--- config.mk ---
export PLATFORM = asap7
export DESIGN_NAME = ethernet_config_regs
export DESIGN_NICKNAME = d
export VERILOG_FILES = /design/src/rtl/eth_cfg_pkg.sv /design/src/rtl/ethernet_cfg_commit_ctl.sv /design/src/rtl/ethernet_config_regs.sv
export SDC_FILE = /design/constraint.sdc
export NUM_CORES = 1
export LEC_CHECK = 0
export ABC_AREA = 1
export ABC_CLOCK_PERIOD_IN_PS = 810
export BUFFER_PORTS_ARGS = -buffer_cell BUFx2_ASAP7_75t_R
export CORE_MARGIN = 1.5
export CORE_UTILIZATION = 50
export CORNER = TC
export DETAILED_ROUTE_END_ITERATION = 10
export GPL_ROUTABILITY_DRIVEN = 0
export GPL_TIMING_DRIVEN = 0
export PLACE_DENSITY = 0.71
export SLEW_MARGIN = 20
export SYNTH_ARGS = -nofsm -noshare
export SYNTH_HDL_FRONTEND = slang
export SYNTH_SLANG_ARGS = --single-unit
--- constraint.sdc ---
# times in ps, capacitances in fF
create_clock -name i_clk -period 810 [get_ports i_clk]
set_input_delay 81 -clock i_clk [delete_from_list [all_inputs] [get_ports i_clk]]
set_output_delay 81 -clock i_clk [all_outputs]
set_load 10 [all_outputs]
--- src/rtl/eth_cfg_pkg.sv ---
// Shared definitions for the Ethernet config register bank: register map and commit FSM states.
package eth_cfg_pkg;
   localparam logic [7:0] REG_MAC0       = 8'h00;
   localparam logic [7:0] REG_MAC5       = 8'h05;
   localparam logic [7:0] REG_MAC_COMMIT = 8'h06;
   localparam logic [7:0] REG_IP0        = 8'h10;
   localparam logic [7:0] REG_IP11       = 8'h1B;
   localparam logic [7:0] REG_IP_COMMIT  = 8'h1C;
   localparam logic [7:0] REG_STATUS     = 8'h1F;

   localparam int MAC_BYTES = 6;
   localparam int IP_BYTES  = 12;

   typedef enum logic [0:0] {
      ST_IDLE = 1'b0,
      ST_HOLD = 1'b1
   } cfg_state_e;
endpackage

--- src/rtl/ethernet_cfg_commit_ctl.sv ---
// One config channel: copies shadow to active on commit, with a holdoff window that
// collapses commits arriving too soon into a single deferred strobe.
module ethernet_cfg_commit_ctl
   import eth_cfg_pkg::*;
#(
   parameter int               WIDTH   = 48,
   parameter int               HOLDOFF = 16,
   parameter logic [WIDTH-1:0] RST_VAL = '0
) (
   input  logic             i_clk,
   input  logic             i_rst,
   input  logic             i_commit,
   input  logic [WIDTH-1:0] i_shadow,
   output logic [WIDTH-1:0] o_active,
   output logic             o_strobe,
   output logic             o_pending
);
   localparam int CW = $clog2(HOLDOFF);

   cfg_state_e      r_state, w_state_nxt;
   logic [CW-1:0]   r_cnt;
   logic            r_pend;
   logic            w_fire;
   logic            w_expired;

   assign w_expired = (r_cnt == '0);

   always_ff @(posedge i_clk) begin
      if (i_rst) r_state <= ST_IDLE;
      else       r_state <= w_state_nxt;
   end

   always_comb begin
      w_state_nxt = r_state;
      w_fire      = 1'b0;
      case (r_state)
         ST_IDLE: begin
            if (i_commit) begin
               w_fire      = 1'b1;
               w_state_nxt = ST_HOLD;
            end
         end
         ST_HOLD: begin
            // A commit landing exactly on expiry is served immediately.
            if (w_expired) begin
               if (r_pend || i_commit) w_fire = 1'b1;
               else                    w_state_nxt = ST_IDLE;
            end
         end
         default: w_state_nxt = ST_IDLE;
      endcase
   end

   always_ff @(posedge i_clk) begin
      if (i_rst) begin
         r_cnt    <= '0;
         r_pend   <= 1'b0;
         o_active <= RST_VAL;
         o_strobe <= 1'b0;
      end else begin
         o_strobe <= w_fire;
         if (w_fire) begin
            o_active <= i_shadow;
            r_cnt    <= CW'(HOLDOFF - 1);
            r_pend   <= 1'b0;
         end else if (r_state == ST_HOLD) begin
            if (!w_expired) r_cnt  <= r_cnt - CW'(1);
            if (i_commit)   r_pend <= 1'b1;
         end
      end
   end

   assign o_pending = r_pend;
endmodule

--- src/rtl/ethernet_config_regs.sv ---
// MCU-facing SFR bank for the Ethernet config: byte-wide shadow writes, readback,
// and per-channel commit to the active MAC / IPv4 values.
module ethernet_config_regs
   import eth_cfg_pkg::*;
#(
   parameter logic [47:0] DEFAULT_MAC = 48'h02_00_00_00_00_01,
   parameter int          HOLDOFF     = 16
) (
   input  logic        i_clk,
   input  logic        i_rst,
   input  logic        i_wr_en,
   input  logic [7:0]  i_wr_addr,
   input  logic [7:0]  i_wr_data,
   input  logic        i_rd_en,
   input  logic [7:0]  i_rd_addr,
   output logic [7:0]  o_rd_data,
   output logic        o_rd_valid,
   output logic [47:0] o_mac_address,
   output logic        o_mac_address_updated,
   output logic [95:0] o_ip_config,
   output logic        o_ip_config_updated
);
   logic [47:0] r_mac_sh;
   logic [95:0] r_ip_sh;
   logic        w_mac_commit, w_ip_commit;
   logic        w_mac_pend, w_ip_pend;
   logic [7:0]  w_rd_mux;

   assign w_mac_commit = i_wr_en && (i_wr_addr == REG_MAC_COMMIT);
   assign w_ip_commit  = i_wr_en && (i_wr_addr == REG_IP_COMMIT);

   // Byte 0 of each field is the most significant byte.
   always_ff @(posedge i_clk) begin
      if (i_rst) begin
         r_mac_sh <= DEFAULT_MAC;
         r_ip_sh  <= '0;
      end else if (i_wr_en) begin
         for (int i = 0; i < MAC_BYTES; i++)
            if (i_wr_addr == REG_MAC0 + 8'(i)) r_mac_sh[(MAC_BYTES-1-i)*8 +: 8] <= i_wr_data;
         for (int i = 0; i < IP_BYTES; i++)
            if (i_wr_addr == REG_IP0 + 8'(i)) r_ip_sh[(IP_BYTES-1-i)*8 +: 8] <= i_wr_data;
      end
   end

   always_comb begin
      w_rd_mux = 8'h00;
      for (int i = 0; i < MAC_BYTES; i++)
         if (i_rd_addr == REG_MAC0 + 8'(i)) w_rd_mux = r_mac_sh[(MAC_BYTES-1-i)*8 +: 8];
      for (int i = 0; i < IP_BYTES; i++)
         if (i_rd_addr == REG_IP0 + 8'(i)) w_rd_mux = r_ip_sh[(IP_BYTES-1-i)*8 +: 8];
      if (i_rd_addr == REG_STATUS) w_rd_mux = {6'b0, w_ip_pend, w_mac_pend};
   end

   always_ff @(posedge i_clk) begin
      if (i_rst) begin
         o_rd_data  <= 8'h00;
         o_rd_valid <= 1'b0;
      end else begin
         o_rd_valid <= i_rd_en;
         if (i_rd_en) o_rd_data <= w_rd_mux;
      end
   end

   ethernet_cfg_commit_ctl #(
      .WIDTH   (48),
      .HOLDOFF (HOLDOFF),
      .RST_VAL (DEFAULT_MAC)
   ) u_mac_ctl (
      .i_clk     (i_clk),
      .i_rst     (i_rst),
      .i_commit  (w_mac_commit),
      .i_shadow  (r_mac_sh),
      .o_active  (o_mac_address),
      .o_strobe  (o_mac_address_updated),
      .o_pending (w_mac_pend)
   );

   ethernet_cfg_commit_ctl #(
      .WIDTH   (96),
      .HOLDOFF (HOLDOFF),
      .RST_VAL ('0)
   ) u_ip_ctl (
      .i_clk     (i_clk),
      .i_rst     (i_rst),
      .i_commit  (w_ip_commit),
      .i_shadow  (r_ip_sh),
      .o_active  (o_ip_config),
      .o_strobe  (o_ip_config_updated),
      .o_pending (w_ip_pend)
   );
endmodule

# Word level (Yosys, flattened, before mapping)
# Cells that the tools add are included.
[totals]
inputBits = 28
word_cells = 144
output_inout_bits = 155
register_bits = 311
[classes]
n_eq_ne = 39
mux = 37
n_addsub = 2
n_reduce_logical = 34
bitwise = 2
[ops]
columns = ["operator", "n"]
rows = [
  ["$eq 8x5->1 const B", 26],
  ["$mux 8", 19],
  ["$reduce_and 2->1", 22],
  ["$eq 8x3->1 const B", 5],
  ["$eq 8x2->1 const B", 4],
  ["$mux 4", 6],
  ["$eq 8x1->1 const B", 2],
  ["$logic_not 8->1", 2],
  ["$logic_not 4->1", 2],
  ["$mux 1", 8],
  ["$pmux 1 s2", 4],
  ["$sub 4x1->4 const B", 2],
  ["$ne 2x1->1 const B", 2],
  ["$reduce_bool 2->1", 2],
  ["$reduce_or 2->1", 2],
  ["$logic_and 1x1->1", 2],
  ["$logic_or 1x1->1", 2],
  ["$not 1->1", 2],
]

# Depth between registers and ports, before layout
# Gate-level depths: netlist (run 1).
[logic_depth]
word_depth = 20
depth_mapped = 14
mapped_depth_nobuf = 13

# Modules after synthesis
# From an unflattened synthesis (run 1), not the netlist that was laid out.
[hier_totals]
cells_unflattened = 1841
hier_area_um2 = 238.558
[modules_own_cells]
columns = ["module", "instances", "cells_per_inst", "area_per_inst_um2"]
rows = [
  ["ethernet_config_regs", 1, 961, 117.967],
  ["ethernet_cfg_commit_ctl at u_ip_ctl", 1, 577, 79.665],
  ["ethernet_cfg_commit_ctl at u_mac_ctl", 1, 303, 40.926],
]

# Worst setup path after synthesis (run 1)
# No wires, ideal clock.
[synth_timing]
path_type = "in2reg"
startpoint = "in i_rd_addr[6]"
endpoint = "reg o_rd_data[3]"
path_buffers = 2
t_required_ps = 789.3
slack_ps = 475.7
setup_ps = 20.7
arrival_ps = 313.6
cell_stages = 13
cell_sequence = "NOR2x1 AND3x1 BUFx3 AND2x4 BUFx6f AOI21x1 NAND3x1 AOI21x1 OAI21x1 NOR3x1 NAND3x1 OAI21x1 AOI21x1"
[synth_via]
elab_chain_len = 20
elab_cells_between_ends = 38
[synth_lines]
columns = ["element", "line", "rtl"]
rows = [
  ["start, declared", "ethernet_config_regs.sv:15", "input logic [7:0] i_rd_addr,"],
  ["$logic_not 8->1", "ethernet_config_regs.sv:48", "if (i_rd_addr == REG_MAC0 + 8'(i)) w_rd_mux = r_mac_sh[(MAC_BYTES-1-i)*8 +: 8];"],
  ["$mux 8 (6 in series)", "ethernet_config_regs.sv:48", ""],
  ["$mux 8 (12 in series)", "ethernet_config_regs.sv:50", "if (i_rd_addr == REG_IP0 + 8'(i)) w_rd_mux = r_ip_sh[(IP_BYTES-1-i)*8 +: 8];"],
  ["$mux 8 (*)", "ethernet_config_regs.sv:51", "if (i_rd_addr == REG_STATUS) w_rd_mux = {6'b0, w_ip_pend, w_mac_pend};"],
  ["end signal, assigned", "ethernet_config_regs.sv:60", "if (i_rd_en) o_rd_data <= w_rd_mux;"],
  ["end, declared", "ethernet_config_regs.sv:16", "output logic [7:0] o_rd_data,"],
]
# Mark *: on every way between the ends. The rest lies on a longest branch, timed or not.
# A chain may end at the register's enable or synchronous reset.

# Worst setup path in the final report (run 1)
[layout_timing]
startpoint = "in i_rd_addr[6]"
endpoint = "reg o_rd_data[6]"
# The elaborated chain is that of the path after synthesis.

==> results by group, run 1 <==
Floorplan
  • Die area: 524.7 um2
  • Core area: 391.7 um2
  • Die W: 22.91 um
  • Boundary pin count: 183
  • # rows: 73
  • DIE HEIGHT: 22.91 um
  • Initial core utilization: 0.5059

Critical path
  • Critical path fanouts, max: 10
  • Reg2reg end: u_ip_ctl.o_active[89]
  • Critical path type: primary input to register
  • R2R cell count: 7
  • Worst Path Arrival: 392 ps
  • R2R Setup Slk: about 510 ps
  • CP required: 891 ps
  • Startpoint types: primary input
  • CP endpoint kind: register
  • R2R Path Start: u_ip_ctl.r_cnt[1]

Clock tree
  • Worst-path clk slew: 16 ps
  • Num CTS Buffers: 38
  • Root Driver: BUFx4
  • CTS max path bufs: 3
  • Setup bufs post-CTS: 0
  • Worst-Skew Late Latency: 99 ps
  • Post_cts resized: 0
  • Hold_buf cts: 0
  • H-tree depth: 2
  • Clock sink total: 311
  • CTS tree: built

Timing
  • RSZ-0062 raised after global routing: false
  • Slew Viols, Final: 0
  • Final min period: around 310 ps
  • Final WS setup: 499.4 ps
  • Fmax achieved: 3220 MHz
  • Worst-Margin Slew: 153.9 ps
  • Clock skew: 7.095 ps
  • Final Hold Viols: 0
  • Final setup viols: 0
  • Crit share post-route: 0.3834
  • Setup tns final: 0 ps
  • Slew headroom: 0.5192

Cells and area
  • Synth-to-Final Area Change: 13.17%
  • Layout cell share with drive strength beyond 1: 0.3138
  • Final Non-Filler Cells: between 1,500 and 2,000
  • Post-route cell area: 224.3 um2
  • Antenna cells: 0
  • Nets@finish: 1,766

Global route
  • Vias in the first global route: between 10,000 and 15,000
  • Global Route Usage Sum: 0.1083
  • Total gr overflow: 0
  • First-pass GRT wire length: 7124 um
  • Largest net degree at the start of global routing: 12

Yosys
  • Yosys warnings: 1
  • Synth Register Bits: about 310
  • Area of the mapped netlist: 198.2 um2
  • Syn_nets: ~1,500
  • Mean Syn Cell Area: 0.1305 um2
  • Sequential share of the synthesized area: 0.4577
  • Library cells used by synthesis: 34
  • Mapped Cells: 1,519

Drt
  • M3 wire len: 2251 um
  • Drt first pass iters: 4
  • DR iter-0 viols: ~350
  • DRC: 0
  • Vias per Instance: around 7.3
  • M4 wire length: 529 um
  • Detail Route Antenna Nets: 0
  • M2 WL: 1945 um
  • Drt wl/cell: 2.553 um
  • Final WL: 4872 um
  • Via Count: 13,980

Pwr
  • Pwr Total: ~0.85 mW
  • P_leak: approximately 220 nW
  • Peak VDD IR: 1.209 mV
  • Pwr/cell area: 3782 mW/mm2

Place
  • Dpl ws: 407.1 ps
  • Placed Instances: 1,844
  • Placed Area: around 220 um2
  • Dpl hpwl: 3657 um
  • Port-buffer cells: approximately 180

Hold path
  • Hold Path Class: primary input to register
  • Hold Crit Start: i_rd_en
  • Worst hold path cell count: 3
  • Hold EP: o_rd_data[1]

Run
  • Max-cap violations: 0

Run status
  • Status: completed
[worst max-delay path by stage]
stage	startpoint	endpoint	slack, ps	depth (start not counted)
floorplan	i_rd_addr[6]	o_rd_data[3]	476	13
global placement	i_rd_addr[6]	o_rd_data[6]	405	14
detailed placement	i_rd_addr[6]	o_rd_data[6]	407	14
CTS	i_rd_addr[6]	o_rd_data[6]	512	14
global route	i_rd_addr[6]	o_rd_data[6]	500	14
finish	i_rd_addr[6]	o_rd_data[6]	499	14
[stage by stage]
stage	hold WS (ps)	util
finish	19.40	0.5726
CTS	15.40	0.5726
floorplan	51.15	-
global placement	52.68	0.5501
global route	11.99	0.5726
detailed placement	53.22	0.5501
[cell families after synthesis]
kind of cell           Yosys count  share of synthesized area
flip-flops                     311                     0.4577
buffers and inverters          439                     0.1160
AO/OA/AOI/OAI                  404                     0.2442
AND/OR/NAND/NOR                365                     0.1822
[synthesized netlist by cell type (all sizes together)]
cell type | count | area, um2
DFFHQN | 311 | 90.69
INV | 348 | 15.43
NOR2 | 43 | 4.228
NAND3 | 36 | 5.774
AO22 | 142 | 18.87
NOR3 | 8 | 1.283
AND2 | 16 | 1.458
AND3 | 35 | 3.178
OA21 | 39 | 3.980
AND4 | 4 | 0.4082
BUF | 91 | 7.552
NAND2 | 208 | 18.31
AO21 | 38 | 3.324
AOI221 | 6 | 1.225
OR3 | 8 | 0.6998
AND5 | 3 | 0.3499
AOI22 | 4 | 0.5832
OAI21 | 16 | 1.866
OR4 | 4 | 0.4082
OA211 | 132 | 15.40
AOI21 | 27 | 3.149
[area by class of cell]
| type | instances | area [um2] |
|---|---|---|
| clock buffer | 63 | 8.675 |
| multi-input combinational | 769 | 84.49 |
| tap | 146 | 4.257 |
| inverter | 348 | 15.43 |
| timing repair buffer | 179 | 13.05 |
| sequential | 311 | 90.69 |
| buffer | 91 | 7.552 |
| fill | 2055 | 167.4 |
| clock inverter | 1 | 0.1166 |
[worst max-delay path: stages]
cell	delay, ps
BUFx2	16
NOR2x1	17
AND3x1	31
BUFx3	32
AND2x4	30
BUFx6f	25
AOI21x1	13
NAND3x1	23
AOI21x1	16
OAI21x1	22
NOR3x1	21
NAND3x1	23
OAI21x1	19
AOI21x1	16
[power by group]
group          total, mW  switching (mW)  internal (mW)  leakage, nW
clock network      0.353           0.159          0.194         11.3
logic             0.0366          0.0264         0.0100          137
registers          0.459        0.000684          0.458         68.0
total              0.848           0.186          0.662          216
[placed cells by master (no fill, tap or decap), types with 5 or more instances in the layout]
cell      instances
OAI21x1          16
AND2x2           15
NOR3x1            8
AND3x1           34
AOI221x1          6
BUFx2           261
AO22x1          126
OR3x1             8
BUFx8            36
AO21x1           38
INVx1           343
BUFx4             5
AOI21x1          27
NOR2x2            8
DFFHQNx1        311
NOR2x1           35
BUFx4f           11
BUFx3            15
NAND2x1         206
AO22x2           16
NAND3x1          36
OA211x2         132
OA21x2           39
[flip-flops by register name, summed over array words and instances (netlist names)]
| signal | count |
|---|---|
| u_ip_ctl.o_pending | 1 |
| u_ip_ctl.r_cnt | 4 |
| r_mac_sh | 48 |
| u_mac_ctl.o_active | 48 |
| u_mac_ctl.o_pending | 1 |
| u_ip_ctl.o_active | 96 |
| o_rd_valid | 1 |
| u_mac_ctl.r_cnt | 4 |
| u_mac_ctl.r_state | 1 |
| u_mac_ctl.o_strobe | 1 |
| r_ip_sh | 96 |
| o_rd_data | 8 |
| u_ip_ctl.r_state | 1 |
| u_ip_ctl.o_strobe | 1 |
[routing by layer]
metal | part of all wire | up-vias | global-route usage
M5 | 0.030 | 0 | 0.02544
M4 | 0.11 | 158 | 0.03443
M7 | 0 | - | 0
M1 | - | 5384 | -
M6 | 0 | 0 | 0
M2 | 0.40 | 7581 | 0.2607
M3 | 0.46 | 860 | 0.2089
No activity file was read; power rests on OpenSTA's default activity.
==> run 2: changes to the inputs <==
--- a/config.mk
+++ b/config.mk
@@ -6,7 +6,7 @@
 export NUM_CORES = 1
 export LEC_CHECK = 0
 export ABC_AREA = 1
-export ABC_CLOCK_PERIOD_IN_PS = 810
+export ABC_CLOCK_PERIOD_IN_PS = 320
 export BUFFER_PORTS_ARGS = -buffer_cell BUFx2_ASAP7_75t_R
 export CORE_MARGIN = 1.5
 export CORE_UTILIZATION = 50
==> constraint.sdc (replaced) <==
# times in ps, capacitances in fF
create_clock -name i_clk -period 320 [get_ports i_clk]
set_input_delay 32 -clock i_clk [delete_from_list [all_inputs] [get_ports i_clk]]
set_output_delay 32 -clock i_clk [all_outputs]
set_load 10 [all_outputs]
==> results by group, run 2 (synthesis results as in run 1) <==
Run status
  • Status: completed

Place
  • Dpl ws: -33.92 ps (-441.0 ps)
  • Dpl hpwl: 3657 um (unchanged)
  • Placed Instances: 1,844 (unchanged)
  • Port-buffer cells: 179 (unchanged)

Timing
  • Final WS setup: 26.82 ps (-472.6 ps)
  • RSZ-0062 raised after global routing: false
  • Slew headroom: 0.5217 (+0.002556)
  • Slew Viols, Final: 0 (unchanged)
  • Final min period: 293.2 ps
  • Setup tns final: 0 ps (unchanged)
  • Worst-Margin Slew: 153.0 ps (-0.8179 ps)
  • Min Hold Slack: 7.945 ps (-11.45 ps)
  • Fmax achieved: 3411 MHz
  • Crit share post-route: 0.9162
  • Final setup viols: 0 (unchanged)
  • Final Hold Viols: 0 (unchanged)
  • Clock skew: 7.325 ps (+0.2296 ps)

Cells and area
  • Leading cell type in the layout, fill and taps excluded: INVx1
  • Filler instances: 2,054 (-0.049%)
  • Synth-to-Final Area Change: 13.87%
  • Largest registers: r_ip_sh x96, u_ip_ctl.o_active x96
  • Antenna cells: 0 (unchanged)
  • Final Non-Filler Cells: 1,927 (+1.0%)
  • Nets@finish: 1,785 (+1.1%)
  • Layout cell share with drive strength beyond 1: 0.3212 (+0.007320)
  • Most frequent cells in the layout: 343 x INVx1, 311 x DFFHQNx1, 280 x BUFx2

Global route
  • Total gr overflow: 0 (unchanged)
  • Vias in the first global route: 12,170 (+0.71%)
  • First-pass GRT wire length: 7172 um (+0.67%)
  • Global Route Usage Sum: 0.1090 (+0.0006437)
  • Largest net degree at the start of global routing: 12 (unchanged)

Drt
  • Drt wl/cell: 2.547 um (-0.25%)
  • Detail Route Antenna Nets: 0 (unchanged)
  • Via Count: 14,100 (+0.84%)
  • DR iter-0 viols: 357 (+2.6%)
  • Drt first pass iters: 4 (unchanged)
  • Final WL: 4908 um (+0.74%)
  • Vias per Instance: 7.318 (-0.15%)
  • DRC: 0 (unchanged)

Floorplan
  • # rows: 73 (unchanged)
  • DIE HEIGHT: 22.91 um (unchanged)
  • Core area: 391.7 um2 (unchanged)
  • Initial core utilization: 0.5059 (unchanged)
  • Die area: 524.7 um2 (unchanged)
  • Die W: 22.91 um (unchanged)
  • Boundary pin count: 183 (unchanged)

Critical path
  • CP required: 410 ps (-481 ps)
  • Cell mode on critical path: BUFx3
  • CP endpoint kind: register
  • Slowest CP cell: DFFHQNx1
  • Critical path type: register to register
  • Worst Path Arrival: 383 ps (-9 ps)
  • Critical path fanouts, max: 10 (unchanged)
  • Startpoint types: register
  • Crit path cell chain: AND3x1, AO21x1, AND2x2, NOR2x2, BUFx3, BUFx3, AO22x2
  • Crit-path max cell delay: 59 ps (+27 ps)

Run
  • Max-cap violations: 0 (unchanged)

Pwr
  • P_leak: 217.8 nW (+0.63%)
  • Pwr/cell area: 9538 mW/mm2 (+150%)
  • Peak VDD IR: 3.077 mV (+150%)

Clock tree
  • Num CTS Buffers: 38 (unchanged)
  • Root Driver: BUFx4
  • Worst-Skew Late Latency: 99 ps (about the same)
  • Clock sink total: 311 (unchanged)
  • CTS max path bufs: 3 (unchanged)
  • Worst-path clk slew: 16 ps (about the same)
  • CTS tree: built
  • H-tree depth: 2 (unchanged)

Hold path
  • Hold Path Class: primary input to register
-- run 2: cell types whose count changed in the layout (fill, tap and decap cells not counted) --
cell and delta:
BUFx2 +19
-- run 2: routing by layer --
| layer | part of all wire | GRT usage | wire length (um) | vias up |
|---|---|---|---|---|
| M1 | - | - | - | 5422 |
| M2 | 0.40 | 0.2631 | 1954 | 7631 |
| M3 | 0.46 | 0.2111 | 2278 | 891 |
| M4 | 0.11 | 0.03261 | 528 | 157 |
| M5 | 0.030 | 0.02544 | 147 | 0 |
| M6 | 0 | 0 | 0 | 0 |
| M7 | 0 | 0 | 0 | - |
-- run 2: worst paths after layout --
path                      endpoint  slack (ps)             startpoint  cells past startpoint
max          u_ip_ctl.o_active[89]          27      u_ip_ctl.r_cnt[1]                      7
min reg2reg  u_mac_ctl.o_active[0]          53  u_mac_ctl.o_active[0]                      1
max reg2reg  u_ip_ctl.o_active[89]          27      u_ip_ctl.r_cnt[1]                      7
min                   r_mac_sh[41]           8                  i_rst                      4
-- run 2: metrics by stage --
step                      total power [mW]    util  instance area [um2]
after global placement               1.288  0.5501                215.5
after CTS                            2.154  0.5759                225.6
after floorplan                      1.261       -                198.2
after detailed placement             1.288  0.5501                215.5
after global routing                 2.198  0.5761                225.6
final                                2.152  0.5761                225.6
-- run 2: report_power, final --
| group | internal (mW) | switching (mW) | total [mW] |
|---|---|---|---|
| clock | 0.491 | 0.404 | 0.895 |
| combinational | 0.0282 | 0.0682 | 0.0966 |
| sequential | 1.16 | 0.00173 | 1.16 |
-- run 2: worst max-delay path: cells and delay by family (launching register included) --
kind | cells | cell delay, ps
simple gates | 3 | 83
buf+inv | 2 | 73
compound gates | 2 | 63
flops | 1 | 59
-- run 2: cell type report --
cell class	count	area [um2]	share of cell area
inverters	348	15.43	0.06836
clock inverters	1	0.1166	0.0005169
repair buffers	198	14.43	0.06397
flip-flops and latches	311	90.69	0.4019
plain buffers	91	7.552	0.03347
clock buffers	63	8.675	0.03845
well taps	146	4.257	0.01887
multi-input cells	769	84.49	0.3745
-- run 2: timing repair --
action / 4_1_cts / 5_1_grt
hold buffers: 18 / 1
setup buffers: 0 / 0
endpoints found under the hold margin: 28 / 1
gates resized for setup: 0 / 0
